This design was run with modified .lib files in place of the original ASAP7 PDK's. Gate delays, capacitances and power were changed (see the excerpt below), so these are not the results of the original ASAP7. The PDK's .lef, .gds and wire RC files are unchanged.

**config.mk**
```make
export PLATFORM = asap7
export DESIGN_NAME = api_master
export DESIGN_NICKNAME = d
export VERILOG_FILES = /design/src/rtl/api_master.sv
export SDC_FILE = /design/constraint.sdc
export NUM_CORES = 1
export LEC_CHECK = 0
export ABC_AREA = 1
export ABC_CLOCK_PERIOD_IN_PS = 1135
export BUFFER_PORTS_ARGS = -buffer_cell BUFx2_ASAP7_75t_R
export CAP_MARGIN = 40
export CORE_MARGIN = 1
export CORE_UTILIZATION = 40
export CORNER = WC
export CTS_CLUSTER_DIAMETER = 20
export DETAILED_ROUTE_END_ITERATION = 10
export MAX_ROUTING_LAYER = M5
export SYNTH_ARGS = -nofsm -noshare
export SYNTH_HDL_FRONTEND = slang
export SYNTH_SLANG_ARGS = --single-unit
export WC_NLDM_LIB_FILES = /design/modified/asap7sc7p5t_AO_RVT_SS_nldm_211120.lib /design/modified/asap7sc7p5t_INVBUF_RVT_SS_nldm_220122.lib /design/modified/asap7sc7p5t_OA_RVT_SS_nldm_211120.lib /design/modified/asap7sc7p5t_SIMPLE_RVT_SS_nldm_211120.lib /design/modified/asap7sc7p5t_SEQ_RVT_SS_nldm_220123.lib
```
**constraint.sdc**
```tcl
# times in ps, capacitances in fF
create_clock -name clk -period 1135 [get_ports clk]
set_input_delay 113.5 -clock clk [delete_from_list [all_inputs] [get_ports clk]]
set_output_delay 113.5 -clock clk [all_outputs]
set_load 1 [all_outputs]
```
**src/rtl/api_master.sv**
```systemverilog
// api_master: issues single read/write transactions to a command/status slave.
//
// Ports
//   clk, reset                  clock, synchronous active-high reset
//   req_valid, req_ready        client request handshake (ready only in IDLE)
//   req_we, req_address,        request fields: 1 = write, 0 = read,
//   req_write_data              target address, write payload
//   resp_valid                  one-cycle completion pulse
//   resp_read_data, resp_error, response fields, held until the next resp_valid
//   resp_timeout
//   command, address,           to slave: 0 IDLE, 1 READ, 3 WRITE
//   write_data
//   status, read_data           from slave: 0 BUSY, 1 READY, 3 ERROR (2 = BUSY)
//   dbg_state_o                 current FSM state, for observation only
//
// Handshake: a request is accepted on a rising edge where req_valid is high
// and the FSM is in IDLE (req_ready high); req_valid in any other state is
// ignored. The slave is driven with a level command that is held until the
// slave reports completion, then dropped; the slave must then report READY
// before the response pulse is issued.
module api_master #(
    parameter logic [15:0] TIMEOUT_CYCLES = 16'd1000
) (
    input  logic        clk,
    input  logic        reset,
    input  logic        req_valid,
    output logic        req_ready,
    input  logic        req_we,
    input  logic [31:0] req_address,
    input  logic [31:0] req_write_data,
    output logic        resp_valid,
    output logic [31:0] resp_read_data,
    output logic        resp_error,
    output logic        resp_timeout,
    output logic [1:0]  command,
    input  logic [1:0]  status,
    output logic [31:0] address,
    output logic [31:0] write_data,
    input  logic [31:0] read_data,
    output logic [2:0]  dbg_state_o
);

    typedef enum logic [2:0] {
        S_IDLE    = 3'd0,
        S_REQ     = 3'd1,
        S_WAIT    = 3'd2,
        S_RELEASE = 3'd3,
        S_RESP    = 3'd4
    } state_t;

    localparam logic [1:0] ST_READY = 2'd1;
    localparam logic [1:0] ST_ERROR = 2'd3;
    localparam logic [1:0] CMD_IDLE  = 2'd0;
    localparam logic [1:0] CMD_READ  = 2'd1;
    localparam logic [1:0] CMD_WRITE = 2'd3;

    state_t      state_q;
    logic [15:0] cnt_q;
    logic [15:0] cnt_d;
    logic        timeout_hit;
    logic        we_q;
    logic        err_q;
    logic        to_q;
    logic [31:0] rdata_q;

    logic        req_ready_q;
    logic        resp_valid_q;
    logic [31:0] resp_read_data_q;
    logic        resp_error_q;
    logic        resp_timeout_q;
    logic [1:0]  command_q;
    logic [31:0] address_q;
    logic [31:0] write_data_q;

    // The cycle in which the counter would reach TIMEOUT_CYCLES is the last
    // cycle spent in the waiting state.
    assign cnt_d       = cnt_q + 16'd1;
    assign timeout_hit = (cnt_d == TIMEOUT_CYCLES);

    always_ff @(posedge clk) begin
        if (reset) begin
            state_q          <= S_IDLE;
            cnt_q            <= 16'd0;
            we_q             <= 1'b0;
            err_q            <= 1'b0;
            to_q             <= 1'b0;
            rdata_q          <= 32'd0;
            req_ready_q      <= 1'b1;
            resp_valid_q     <= 1'b0;
            resp_read_data_q <= 32'd0;
            resp_error_q     <= 1'b0;
            resp_timeout_q   <= 1'b0;
            command_q        <= CMD_IDLE;
            address_q        <= 32'd0;
            write_data_q     <= 32'd0;
        end else begin
            resp_valid_q <= 1'b0;
            case (state_q)
                S_IDLE: begin
                    if (req_valid) begin
                        address_q    <= req_address;
                        write_data_q <= req_write_data;
                        we_q         <= req_we;
                        command_q    <= req_we ? CMD_WRITE : CMD_READ;
                        req_ready_q  <= 1'b0;
                        err_q        <= 1'b0;
                        to_q         <= 1'b0;
                        rdata_q      <= 32'd0;
                        cnt_q        <= 16'd0;
                        state_q      <= S_REQ;
                    end
                end
                S_REQ: begin
                    // Only an explicit BUSY (0) acknowledges the command here.
                    if (status == 2'd0) begin
                        cnt_q   <= 16'd0;
                        state_q <= S_WAIT;
                    end else if (timeout_hit) begin
                        to_q      <= 1'b1;
                        command_q <= CMD_IDLE;
                        cnt_q     <= 16'd0;
                        state_q   <= S_RELEASE;
                    end else begin
                        cnt_q <= cnt_d;
                    end
                end
                S_WAIT: begin
                    // Status 2 is not a completion code and keeps us waiting.
                    if (status == ST_READY || status == ST_ERROR) begin
                        rdata_q   <= we_q ? 32'd0 : read_data;
                        err_q     <= (status == ST_ERROR);
                        command_q <= CMD_IDLE;
                        cnt_q     <= 16'd0;
                        state_q   <= S_RELEASE;
                    end else if (timeout_hit) begin
                        to_q      <= 1'b1;
                        command_q <= CMD_IDLE;
                        cnt_q     <= 16'd0;
                        state_q   <= S_RELEASE;
                    end else begin
                        cnt_q <= cnt_d;
                    end
                end
                S_RELEASE: begin
                    if (status == ST_READY || timeout_hit) begin
                        // Any timeout, earlier or now, forces read data to 0.
                        resp_valid_q     <= 1'b1;
                        resp_error_q     <= err_q;
                        resp_timeout_q   <= to_q | (status != ST_READY);
                        resp_read_data_q <= (to_q | (status != ST_READY)) ? 32'd0 : rdata_q;
                        cnt_q            <= 16'd0;
                        state_q          <= S_RESP;
                    end else begin
                        cnt_q <= cnt_d;
                    end
                end
                S_RESP: begin
                    req_ready_q <= 1'b1;
                    cnt_q       <= 16'd0;
                    state_q     <= S_IDLE;
                end
                default: begin
                    req_ready_q <= 1'b1;
                    command_q   <= CMD_IDLE;
                    cnt_q       <= 16'd0;
                    state_q     <= S_IDLE;
                end
            endcase
        end
    end

    assign req_ready      = req_ready_q;
    assign resp_valid     = resp_valid_q;
    assign resp_read_data = resp_read_data_q;
    assign resp_error     = resp_error_q;
    assign resp_timeout   = resp_timeout_q;
    assign command        = command_q;
    assign address        = address_q;
    assign write_data     = write_data_q;
    assign dbg_state_o    = state_q;

endmodule

```
**asap7_excerpts/config.mk**
```make
# From asap7/config.mk (excerpt)
# A value set with ?= is a default, which the design's own settings replace.
export DONT_USE_CELLS          = *x1p*_ASAP7* *xp*_ASAP7*
export DONT_USE_CELLS          += SDF* ICG*
export MIN_ROUTING_LAYER       ?= M2
export MIN_CLK_ROUTING_LAYER   ?= M4
export MAX_ROUTING_LAYER       ?= M7
```
**asap7_excerpts/tech.lef**
```lef
# From asap7/lef/asap7_tech_1x_201209.lef (excerpt)
LAYER M1
  TYPE ROUTING ;
  DIRECTION VERTICAL ;
  PITCH 0.036 ;
  WIDTH 0.018 ;
END M1
LAYER M2
  TYPE ROUTING ;
  DIRECTION HORIZONTAL ;
  WIDTH 0.018 ;
  PITCH 0.045 0.036 ;
END M2
LAYER M3
  TYPE ROUTING ;
  DIRECTION VERTICAL ;
  PITCH 0.036 ;
  WIDTH 0.018 ;
END M3
LAYER M4
  TYPE ROUTING ;
  DIRECTION HORIZONTAL ;
  PITCH 0.048 ;
  WIDTH 0.024 ;
END M4
LAYER M5
  TYPE ROUTING ;
  DIRECTION VERTICAL ;
  PITCH 0.048 ;
  WIDTH 0.024 ;
END M5
LAYER M6
  TYPE ROUTING ;
  DIRECTION HORIZONTAL ;
  PITCH 0.064 ;
  WIDTH 0.032 ;
END M6
LAYER M7
  TYPE ROUTING ;
  DIRECTION VERTICAL ;
  PITCH 0.064 ;
  WIDTH 0.032 ;
  TYPE ROUTING ;
  DIRECTION VERTICAL ;
END M7
# From asap7/lef/asap7sc7p5t_28_R_1x_220121a.lef (excerpt)
SITE asap7sc7p5t
  CLASS CORE ;
  SIZE 0.054 BY 0.270 ;
END asap7sc7p5t
```
**asap7_excerpts/setRC.tcl**
```tcl
# From asap7/setRC.tcl (excerpt)
# Resistance in kohm and capacitance in fF, per um of wire. Final timing uses extracted values instead.
set_layer_rc -layer M2 -resistance 4.62311E-02 -capacitance 1.84542E-01
set_layer_rc -layer M3 -resistance 3.63251E-02 -capacitance 1.53955E-01
set_layer_rc -layer M4 -resistance 2.03083E-02 -capacitance 1.89434E-01
set_layer_rc -layer M5 -resistance 1.93005E-02 -capacitance 1.71593E-01
set_layer_rc -layer M6 -resistance 1.18619E-02 -capacitance 1.76146E-01
set_layer_rc -layer M7 -resistance 1.25311E-02 -capacitance 1.47030E-01
set_wire_rc -signal -resistance 3.23151E-02 -capacitance 1.73323E-01
set_wire_rc -clock -resistance 5.13971E-02 -capacitance 1.44549E-01
```
**asap7_excerpts/modified/cells.lib**
```liberty
/* modified .lib (not the original values) */
/* An excerpt, not the whole library; the values are the modified ones that the flow read. It holds,
   for a selection of cell families, the type with the most instances after synthesis. Some cells of
   the worst setup path after layout are included. Some of that path's arcs have their delay table,
   with only the index points near the path's slews and loads. The other tables are samples, cut to
   their first index points. All files have the units and conditions of the first. Other cells,
   attributes and tables are omitted. */
/* /design/modified/asap7sc7p5t_AO_RVT_SS_nldm_211120.lib (modified) */
library (asap7sc7p5t_AO_RVT_SS_nldm_211120) {
  delay_model : table_lookup;
  capacitive_load_unit (1,ff);
  leakage_power_unit : "1pW";
  time_unit : "1ps";
  voltage_unit : "1V";
  nom_voltage : 0.63;
  lu_table_template (delay_template_7x7_x1) {
    variable_1 : input_net_transition;
    variable_2 : total_output_net_capacitance;
  }
  cell (AOI21x1_ASAP7_75t_R) {
    area : 0.11664;
    leakage_power () {
      value : 1302.31;
    }
    pin (Y) {
      direction : output;
      function : "(!A1 * !B) + (!A2 * !B)";
      timing () {
        related_pin : "A2";
        timing_sense : negative_unate;
        timing_type : combinational;
        cell_rise (delay_template_7x7_x1) {
          index_1 ("40, 80");
          index_2 ("0.36, 0.72, 1.44");
          values ( \
            "28.345, 32.4358, 40.04", \
            "35.0486, 40.1611, 49.6416" \
          );
        }
      }
    }
    pin (A1) {
      direction : input;
      capacitance : 1.17357;
    }
    pin (A2) {
      direction : input;
      capacitance : 1.0093;
    }
    pin (B) {
      direction : input;
      capacitance : 1.21564;
    }
  }
}
/* /design/modified/asap7sc7p5t_INVBUF_RVT_SS_nldm_220122.lib (modified) */
library (asap7sc7p5t_INVBUF_RVT_SS_nldm_211120) {
  lu_table_template (delay_template_7x7_x1) {
    variable_1 : input_net_transition;
    variable_2 : total_output_net_capacitance;
  }
  power_lut_template (power_template_7x7_x1) {
    variable_1 : input_transition_time;
    variable_2 : total_output_net_capacitance;
  }
  cell (BUFx2_ASAP7_75t_R) {
    area : 0.0729;
    leakage_power () {
      value : 2583.68;
    }
    pin (Y) {
      direction : output;
      function : "A";
    }
    pin (A) {
      direction : input;
      capacitance : 0.521695;
    }
  }
  cell (BUFx6f_ASAP7_75t_R) {
    area : 0.1458;
    pin (Y) {
      direction : output;
      function : "A";
      timing () {
        related_pin : "A";
        timing_sense : positive_unate;
        timing_type : combinational;
        cell_rise (delay_template_7x7_x1) {
          index_1 ("160, 320");
          index_2 ("11.52, 23.04, 46.08, 92.16");
          values ( \
            "80.9614, 96.5581, 127.018, 187.505", \
            "103.654, 119.441, 149.655, 210.063" \
          );
        }
      }
    }
    pin (A) {
      direction : input;
      capacitance : 1.15282;
    }
  }
  cell (INVx1_ASAP7_75t_R) {
    area : 0.04374;
    leakage_power () {
      value : 912.234;
    }
    pin (Y) {
      direction : output;
      function : "!A";
      internal_power () {
        related_pin : "A";
        rise_power (power_template_7x7_x1) {
          index_1 ("5, 10, 20");
          index_2 ("0.72, 1.44");
          values ( \
            "0.121766, 0.123645", \
            "0.118285, 0.120964", \
            "0.114296, 0.116149" \
          );
        }
      }
    }
    pin (A) {
      direction : input;
      capacitance : 0.61928;
    }
  }
  cell (INVx2_ASAP7_75t_R) {
    area : 0.05832;
    pin (Y) {
      direction : output;
      function : "!A";
      timing () {
        related_pin : "A";
        timing_sense : negative_unate;
        timing_type : combinational;
        cell_fall (delay_template_7x7_x1) {
          index_1 ("40, 80");
          index_2 ("1.44, 2.88");
          values ( \
            "18.796, 25.1159", \
            "25.3733, 34.354" \
          );
        }
      }
    }
    pin (A) {
      direction : input;
      capacitance : 1.18702;
    }
  }
}
/* /design/modified/asap7sc7p5t_OA_RVT_SS_nldm_211120.lib (modified) */
library (asap7sc7p5t_OA_RVT_SS_nldm_211120) {
  lu_table_template (delay_template_7x7_x1) {
    variable_1 : input_net_transition;
    variable_2 : total_output_net_capacitance;
  }
  power_lut_template (power_template_7x7_x1) {
    variable_1 : input_transition_time;
    variable_2 : total_output_net_capacitance;
  }
  cell (OA21x2_ASAP7_75t_R) {
    area : 0.10206;
    leakage_power () {
      value : 3369.17;
    }
    pin (Y) {
      direction : output;
      function : "(A1 * B) + (A2 * B)";
      internal_power () {
        related_pin : "B";
        when : "(!A1 * A2)";
        rise_power (power_template_7x7_x1) {
          index_1 ("5, 10, 20");
          index_2 ("1.44, 2.88");
          values ( \
            "0.118382, 0.123583", \
            "0.116726, 0.121743", \
            "0.113929, 0.118472" \
          );
        }
      }
    }
    pin (A1) {
      direction : input;
      capacitance : 0.605346;
    }
    pin (A2) {
      direction : input;
      capacitance : 0.64065;
    }
    pin (B) {
      direction : input;
      capacitance : 0.627297;
    }
  }
  cell (OAI21x1_ASAP7_75t_R) {
    area : 0.11664;
    pin (Y) {
      direction : output;
      function : "(!A1 * !A2) + (!B)";
      timing () {
        related_pin : "A2";
        timing_sense : negative_unate;
        timing_type : combinational;
        cell_fall (delay_template_7x7_x1) {
          index_1 ("40, 80, 160");
          index_2 ("2.88, 5.76, 11.52, 23.04");
          values ( \
            "39.0214, 55.7453, 88.474, 154.204", \
            "49.9837, 69.0331, 102.701, 168.49", \
            "66.1183, 90.0605, 128.917, 197.219" \
          );
        }
      }
    }
    pin (A1) {
      direction : input;
      capacitance : 1.21332;
    }
    pin (A2) {
      direction : input;
      capacitance : 1.03175;
    }
    pin (B) {
      direction : input;
      capacitance : 1.37772;
    }
  }
}
/* /design/modified/asap7sc7p5t_SIMPLE_RVT_SS_nldm_211120.lib (modified) */
library (asap7sc7p5t_SIMPLE_RVT_SS_nldm_211120) {
  lu_table_template (delay_template_7x7_x1) {
    variable_1 : input_net_transition;
    variable_2 : total_output_net_capacitance;
  }
  cell (AND3x1_ASAP7_75t_R) {
    area : 0.08748;
    leakage_power () {
      value : 1628.42;
    }
    pin (Y) {
      direction : output;
      function : "(A * B * C)";
      timing () {
        related_pin : "A";
        timing_sense : positive_unate;
        timing_type : combinational;
        cell_rise (delay_template_7x7_x1) {
          index_1 ("5, 10");
          index_2 ("0.72, 1.44, 2.88");
          values ( \
            "47.5736, 56.2279, 71.2419", \
            "49.3694, 57.9727, 73.0296" \
          );
        }
      }
    }
    pin (A) {
      direction : input;
      capacitance : 0.614508;
    }
    pin (B) {
      direction : input;
      capacitance : 0.572469;
    }
    pin (C) {
      direction : input;
      capacitance : 0.571584;
    }
  }
  cell (NAND2x1_ASAP7_75t_R) {
    area : 0.08748;
    leakage_power () {
      value : 979.104;
    }
    pin (Y) {
      direction : output;
      function : "(!A) + (!B)";
    }
    pin (A) {
      direction : input;
      capacitance : 1.17462;
    }
    pin (B) {
      direction : input;
      capacitance : 1.17404;
    }
  }
  cell (NAND2x2_ASAP7_75t_R) {
    area : 0.1458;
    pin (Y) {
      direction : output;
      function : "(!A) + (!B)";
      timing () {
        related_pin : "B";
        timing_sense : negative_unate;
        timing_type : combinational;
        cell_rise (delay_template_7x7_x1) {
          index_1 ("40, 80, 160");
          index_2 ("1.44, 2.88, 5.76, 11.52, 23.04, 46.08");
          values ( \
            "29.5514, 37.5634, 50.1457, 73.7488, 120.701, 214.503", \
            "39.4078, 50.1672, 67.1148, 92.8053, 139.545, 233.573", \
            "52.7795, 67.7559, 91.0665, 126.285, 178.637, 271.846" \
          );
        }
      }
    }
    pin (A) {
      direction : input;
      capacitance : 2.27485;
    }
    pin (B) {
      direction : input;
      capacitance : 2.42691;
    }
  }
  cell (NOR2x1_ASAP7_75t_R) {
    area : 0.08748;
    leakage_power () {
      value : 1744.76;
    }
    pin (Y) {
      direction : output;
      function : "(!A * !B)";
    }
    pin (A) {
      direction : input;
      capacitance : 0.902597;
    }
    pin (B) {
      direction : input;
      capacitance : 0.917428;
    }
  }
  cell (NOR2x2_ASAP7_75t_R) {
    area : 0.1458;
    pin (Y) {
      direction : output;
      function : "(!A * !B)";
      timing () {
        related_pin : "A";
        timing_sense : negative_unate;
        timing_type : combinational;
        cell_fall (delay_template_7x7_x1) {
          index_1 ("80, 160");
          index_2 ("2.88, 5.76");
          values ( \
            "72.7387, 92.2384", \
            "100.713, 128.389" \
          );
        }
      }
    }
    pin (A) {
      direction : input;
      capacitance : 1.73772;
    }
    pin (B) {
      direction : input;
      capacitance : 1.85013;
    }
  }
  cell (OR3x1_ASAP7_75t_R) {
    area : 0.08748;
    leakage_power () {
      value : 877.27;
    }
    pin (Y) {
      direction : output;
      function : "(A) + (B) + (C)";
      timing () {
        related_pin : "A";
        timing_sense : positive_unate;
        timing_type : combinational;
        cell_rise (delay_template_7x7_x1) {
          index_1 ("5, 10");
          index_2 ("0.72, 1.44");
          values ( \
            "23.871, 29.9183", \
            "26.035, 32.1122" \
          );
        }
      }
    }
    pin (A) {
      direction : input;
      capacitance : 0.593113;
    }
    pin (B) {
      direction : input;
      capacitance : 0.551775;
    }
    pin (C) {
      direction : input;
      capacitance : 0.552338;
    }
  }
  cell (XOR2x2_ASAP7_75t_R) {
    area : 0.16038;
    leakage_power () {
      value : 4673.97;
    }
    pin (Y) {
      direction : output;
      function : "(A * !B) + (!A * B)";
      timing () {
        related_pin : "A";
        timing_sense : positive_unate;
        timing_type : combinational;
        when : "!B";
        cell_rise (delay_template_7x7_x1) {
          index_1 ("5, 10, 20");
          index_2 ("1.44, 2.88");
          values ( \
            "42.7635, 50.6677", \
            "44.6491, 52.5364", \
            "47.8974, 55.7844" \
          );
        }
      }
    }
    pin (A) {
      direction : input;
      capacitance : 1.04212;
    }
    pin (B) {
      direction : input;
      capacitance : 1.10842;
    }
  }
}
/* /design/modified/asap7sc7p5t_SEQ_RVT_SS_nldm_220123.lib (modified) */
library (asap7sc7p5t_SEQ_RVT_SS_nldm_220123) {
  lu_table_template (delay_template_7x7) {
    variable_1 : input_net_transition;
    variable_2 : total_output_net_capacitance;
  }
  power_lut_template (passive_power_template_7x1) {
    variable_1 : input_transition_time;
  }
  cell (DFFHQNx1_ASAP7_75t_R) {
    area : 0.2916;
    leakage_power () {
      value : 4407.54;
    }
    pin (QN) {
      direction : output;
      function : "IQN";
      timing () {
        related_pin : "CLK";
        timing_sense : non_unate;
        timing_type : rising_edge;
        cell_rise (delay_template_7x7) {
          index_1 ("20, 40, 80");
          index_2 ("2.88, 5.76, 11.52");
          values ( \
            "103.978, 127.205, 168.999", \
            "111.455, 134.679, 176.477", \
            "122.855, 146.08, 187.869" \
          );
        }
      }
    }
    pin (CLK) {
      direction : input;
      capacitance : 0.558298;
      internal_power () {
        when : "(!D * !QN)";
        fall_power (passive_power_template_7x1) {
          index_1 ("5, 10, 20");
          values ( \
            "0.518997, 0.516579, 0.511867" \
          );
        }
      }
    }
    pin (D) {
      direction : input;
      capacitance : 0.655908;
    }
    ff (IQN,IQNN) {
      clocked_on : "CLK";
      next_state : "!D";
    }
  }
}
```
# results with the modified .lib
; Word-level counts from Yosys, hierarchy flattened
; Index checks and enable logic that the tools add are counted.
[word_totals]
latch_bits = 0
output_inout_bits = 105
inputBits = 102
ram_bits = 0
reg_bits = 156
mem_bits_ro = 0
mem_count = 0
[classes]
muxes = 32
n_eq_ne = 13
multipliers = 0
n_bitwise = 4
div_mod_pow = 0
n_shift = 0
add_sub_neg = 1
magnitude_cmp = 0
n_reduce_logical = 16
[op_table]
columns = operator, n
row1 = 32-bit two-way mux, 4
row2 = 16-bit two-way mux, 5
row3 = 16-bit case mux with 4 select lines, 1
row4 = 32-bit case mux with 2 select lines, 1
row5 = "16-bit by 1-bit adder with 16-bit output, second input constant", 1
row6 = "16-bit by 10-bit == test with 1-bit output, second input constant", 1
row7 = 3-bit two-way mux, 5
row8 = 3-bit case mux with 4 select lines, 1
row9 = 2-bit two-way mux, 5
row10 = "2-bit inequality test, second input constant", 5
row11 = 2-bit case mux with 4 select lines, 1
row12 = 2-bit AND reduction, 4
row13 = "3-bit by 2-bit == test with 1-bit output, second input constant", 2
row14 = 1-bit two-way mux, 6
row15 = 3-bit AND reduction, 2
row16 = 1-bit case mux with 2 select lines, 2
row17 = 4-bit AND reduction, 1
row18 = 2-bit OR reduction, 2
row19 = "3-bit by 1-bit == test with 1-bit output, second input constant", 1
row20 = "3-bit == test, second input constant", 1
row21 = 3-bit logical NOT, 1
row22 = 1-bit NOT, 3
row23 = 1-bit case mux with 3 select lines, 1
row24 = 3-bit nonzero test, 1
row25 = 8 further kinds, 9

; Depth between registers and ports, before layout
[depth]
depth_word = 5
ltp_mapped = 14

; Worst setup path before layout
; Ideal clock, no wire load.
[synth_path]
path_kind = reg-to-reg
from = register cnt_q[5]
to = register cnt_q[0]
path_stages_with_launch = 14
arrival_time_ps = 843.1
setup_time_ps = 34.9
setup_slack_ps = 257.0
cell_sequence = DFFHQNx1 NOR2x2 NAND2x2 NOR2x1 NAND2x1 NAND2x2 NAND2x2 INVx2 NAND3x2 OAI21x1 OAI21x1 BUFx12f NAND2x2 AOI21x1
[synth_between]
elab_chain_cells = 5
elab_cells_between_ends = 8
classes_between = add/sub: 1 / eq/ne: 1 / mux: 5 / reduce/logical: 1
[synth_rtl]
columns = item, line_no
row1 = "start, declared", 58  ; logic [15:0] cnt_q;
row2 = "start signal, assigned", 124  ; cnt_q <= cnt_d;
row3 = "start signal, assigned", 141  ; cnt_q <= cnt_d;
row4 = "start signal, assigned", 154  ; cnt_q <= cnt_d;
row5 = 16-bit by 1-bit adder with 16-bit output (*), 77  ; assign cnt_d = cnt_q + 16'd1;
row6 = 16-bit by 10-bit == test with 1-bit output (*), 78  ; assign timeout_hit = (cnt_d == TIMEOUT_CYCLES);
row7 = 16-bit two-way mux or 1-bit logical OR (tied branches), "118, 135, 145"
row8 = 16-bit two-way mux (on tied branches), "129, 115, 145"
row9 = 16-bit case mux with 4 select lines (*), 98  ; case (state_q)
; Every way passes the cells marked *; elsewhere a longest branch is shown, timed or not.
; A chain may end at the register's enable or synchronous reset.

; Final worst setup path
[layout_path]
from = register cnt_q[5]
to = register resp_read_data_q[3], in the netlist resp_read_data[3]
[layout_between]
elab_chain_cells = 4
[layout_rtl]
columns = item, line_no
row1 = 16-bit by 1-bit adder with 16-bit output, 77
row2 = 16-bit by 10-bit == test with 1-bit output, 78
row3 = 1-bit logical OR, 145  ; if (status == ST_READY || timeout_hit) begin
row4 = 2-bit AND reduction (no line), n/a
row5 = "end signal, assigned", 150  ; resp_read_data_q <= (to_q | (status != ST_READY)) ? 32'd0 : rdata_q;
row6 = "end, declared", 68  ; logic [31:0] resp_read_data_q;
; No other way between the ends.

; The excerpt's cells in the synthesized netlist
[synth_cells_by_type]
columns = cell, n, total_area_um2
row1 = INVx1, 178, 7.786
row2 = DFFHQNx1, 156, 45.490
row3 = OA21x2, 129, 13.166
row4 = NAND2x1, 76, 6.648
row5 = OR3x1, 63, 5.511
row6 = AOI21x1, 57, 6.648
row7 = BUFx2, 52, 3.791
row8 = OAI21x1, 20, 2.333
row9 = NAND2x2, 19, 2.770
row10 = AND3x1, 12, 1.050
row11 = NOR2x1, 12, 1.050
row12 = NOR2x2, 9, 1.312
row13 = BUFx6f, 2, 0.292
row14 = XOR2x2, 1, 0.160
row15 = INVx2, 1, 0.058
row16 = other types (12), 107, 11.868
row17 = total, 894, 109.933

; Worst setup path after layout, arc by arc
; Extracted parasitics: loads include the wires, and delays are computed at the effective capacitance, not at the whole load.
[layout_path_start]
path_kind = reg-to-reg
launch_clk_at_ps = 158.9
[layout_path_arcs]
columns = cell, pins, edge_in_out, input_wire_delay_ps, in_slew_ps, load_cap_fF, arc_delay_ps
row1 = DFFHQNx1, CLK -> QN, rise -> rise, 0.0, 35.2, 4.58, 123.2
row2 = NOR2x2, A -> Y, rise -> fall, 0.3, 92.7, 5.76, 97.7
row3 = NAND2x2, A -> Y, fall -> rise, 0.5, 100.6, 3.50, 64.4
row4 = NOR2x1, B -> Y, rise -> fall, 0.2, 71.1, 2.68, 79.1
row5 = NAND2x1, A -> Y, fall -> rise, 0.2, 114.5, 3.01, 83.8
row6 = NAND2x2, A -> Y, rise -> fall, 0.3, 95.9, 4.61, 45.2
row7 = NAND2x2, B -> Y, fall -> rise, 0.5, 62.5, 1.28, 34.0
row8 = INVx2, A -> Y, rise -> fall, 0.1, 41.5, 2.76, 24.8
row9 = NAND3x2, C -> Y, fall -> rise, 0.2, 26.2, 2.30, 39.7
row10 = OAI21x1, A2 -> Y, rise -> fall, 0.2, 55.7, 5.76, 60.8
row11 = NAND2x2, B -> Y, fall -> rise, 0.4, 87.8, 16.46, 114.2
row12 = BUFx6f, A -> Y, rise -> rise, 5.4, 175.8, 30.86, 102.6
row13 = NAND2x1, B -> Y, rise -> fall, 15.9, 118.3, 1.10, 37.6
row14 = AOI21x1, A2 -> Y, fall -> rise, 0.1, 45.7, 0.72, 33.5
[layout_path_end]
arrival_time_ps = 1123.8
required_time_ps = 1256.7
setup_slack_ps = 132.9

# results with the modified .lib
==> reports/results.ini <==
[status]
status=finished clean

[clock_tree]
cts_tree=done
tritoncts_num_sinks=156
post_cts_resize_count=0
num_cts_buffers=17
clockRootBuffer=BUFx4
cts_post_setup_buffers_inserted=0
worst_skew_pair.late_latency_ps=160
clock_path_buffers=2
post_cts_hold_buffer_count=0
h-tree-depth=4
clk_pin_slew_worst_paths_ps=36

[run]
cap_violations=0

[detailed_routing]
drtIter0Drc=178
top_signal_layer_used=M5
m3_layer_wire_length_in_the_routed_design_mm=1.08
drcViolationCount=0
avgViaCountPerCell=6.40
vias=7723
totalWireLength_mm=2.39
m4_length_um=170
final_antenna_net_count=0
post_drt_wl_per_cell_um=1.98
detailed_routing_wirelength_on_m2_mm=1.00
firstDrtPassIters=3

[layout]
area_delta_synth_final_pct=20.4
drive_gt1_share_pct=42.6
most_frequent_cells_in_the_layout=BUFx2, INVx1, DFFHQNx1
final_net_count=1174
most_common_cell_after_layout_fill_and_taps_aside=BUFx2
insertedDiodeCount=0
post_route_insts_no_fill=1207

[timing]
timing.clock.skew_ps=11.2
worst_slew_margin_rel_pct=18.5
layout_worst_path_cycle_share_pct=88.3
whs_ps=23.1
clock.fmax_ghz=0.998
tns_ps=0
setup_viol=0
actual_transition_at_the_worst_max_transition_pin_ps=261
final-max-slew-violation-count=0
grt_setup_unrepaired=false
layout_min_cycle_time_ps=1002
hold_viol_final=0

[synthesis]
part_of_the_yosys_area_used_for_sequential_elements_pct=41.4
ys_async_sr_fraction_pct=0
synth.area.top_cells=DFFHQNx1, OA21x2, INVx1
synth_ff_type=DFFHQNx1
synth-warning-count=1
synth_compound_area_share_pct=27.3
synth_cells=894
mappedNetlistArea_um2=110
syn-num-nets=996
synth_top_area_share_pct=41.4
synth-adder-area-share_pct=0
avgSynthCellArea_um2=0.123
synthXorXnorAreaFrac_pct=0.146
synth_simple_gate_area_share_pct=19.8
ys_ff_latch=156
main_combinational_cell_family_by_area_after_synthesis=compound AO/OA/AOI/OAI gates
yosysUniqueCellTypes=27
synth_largest_area_cell=DFFHQNx1

[worst_setup_path]
crit_path_launch_type=flip-flop
critPathCaptureType=flip-flop
worstPathArrival_ps=1124
critical_path_required_ps=1257
ff2ff_setup_slack_ps=133
worstSetupPathType=reg2reg
crit_path_max_fanout=23

[power_and_ir_drop]
p_leak_nw=2030
power_density_nw_per_um2=2610
vdd_drop_max_mv=1.12

[floorplanning]
die-height_um=18.6
core.rowCount=61
dieArea_um2=345
core_area_um2=272
initial_utilization_pct=40.4
top_level_ports=207
die_width_um=18.6

[global_route]
grt_pass1_wl_mm=3.70
grt-ovfl-total=0
gr-usage-all-layers_pct=10.9
largest_net_degree_at_the_start_of_global_routing=75
vias_in_the_first_global_route=7237

[place]
dp.final_hpwl_mm=1.68
portBuffers=206
post-place-cells=1175
place.gp.congestion=0.581

[worst_hold_path]
holdCritPathClass=in2reg

routing by layer:
metal,vias to the layer above,GRT usage (%)
M3,338,15.6
M7,-,-
M2,4027,19.9
M6,0,-
M4,140,2.41
M5,0,3.22
M1,3218,-
synthesized netlist by cell type (all sizes together), types with 2 or more instances:
library cell,n
INV,180
DFFHQN,156
OA21,129
NAND2,95
OR3,63
BUF,58
AOI21,57
AO21,40
OA211,34
NOR2,21
OAI21,20
AND3,12
NAND3,11
OR2,8
AND2,5
AO32,2
registers in the layout (all words and copies together) (netlist names):
signal,cells
address,32
cnt_q,16
command,2
dbg_state_o,3
err_q,1
rdata_q,32
req_ready,1
resp_error,1
resp_read_data,32
resp_timeout,1
resp_valid,1
to_q,1
we_q,1
write_data,32
report_power, final:
part / internal [mW] / switching [mW]
logic: 0.0259 / 0.0316
clock network: 0.0496 / 0.0707
registers: 0.162 / 0.00384
critical path, stage by stage (launching register included):
cell and delay [ps]:
DFFHQNx1 123, NOR2x2 98, NAND2x2 64, NOR2x1 79
NAND2x1 84, NAND2x2 45, NAND2x2 34, INVx2 25
NAND3x2 40, OAI21x1 61, NAND2x2 114, BUFx6f 103
NAND2x1 38, AOI21x1 34
path summary, 6_finish.rpt:
check	from	to	cells after the start
worst max-delay path	cnt_q[5]	resp_read_data[3]	13
worst min-delay path	req_we	we_q	2
worst max register to register	cnt_q[5]	resp_read_data[3]	13
worst min register to register	resp_timeout	resp_timeout	1
cells by family (layout without fill, tap and decap cells):
family,after synthesis,count (layout)
xor gates and xnor gates,1,1
DFF,156,156
buffers and inverters,238,429
and+or+nand+nor,216,216
AOI/OAI and AO/OA,283,283
metrics by stage:
stage / area, um^2 / total power, mW / util, % / setup slack, ps
2_1_floorplan: 110 / 0.217 / - / 257
3_3_place_gp: 125 / 0.232 / 45.9 / 166
3_5_place_dp: 125 / 0.232 / 45.9 / 153
4_1_cts: 132 / 0.348 / 48.6 / 140
5_1_grt: 132 / 0.356 / 48.6 / 87.2
6_report: 132 / 0.346 / 48.6 / 133
area by class of cell:
cell class | count | area [um^2]
repair buffers | 217 | 16.1
fillers | 1494 | 140
inverters | 180 | 7.99
clock inverters | 14 | 3.83
clock buffers | 18 | 3.51
multi-input cells | 500 | 51.9
well taps | 122 | 3.56
flip-flops and latches | 156 | 45.5
(Power assumes the default switching activity.)
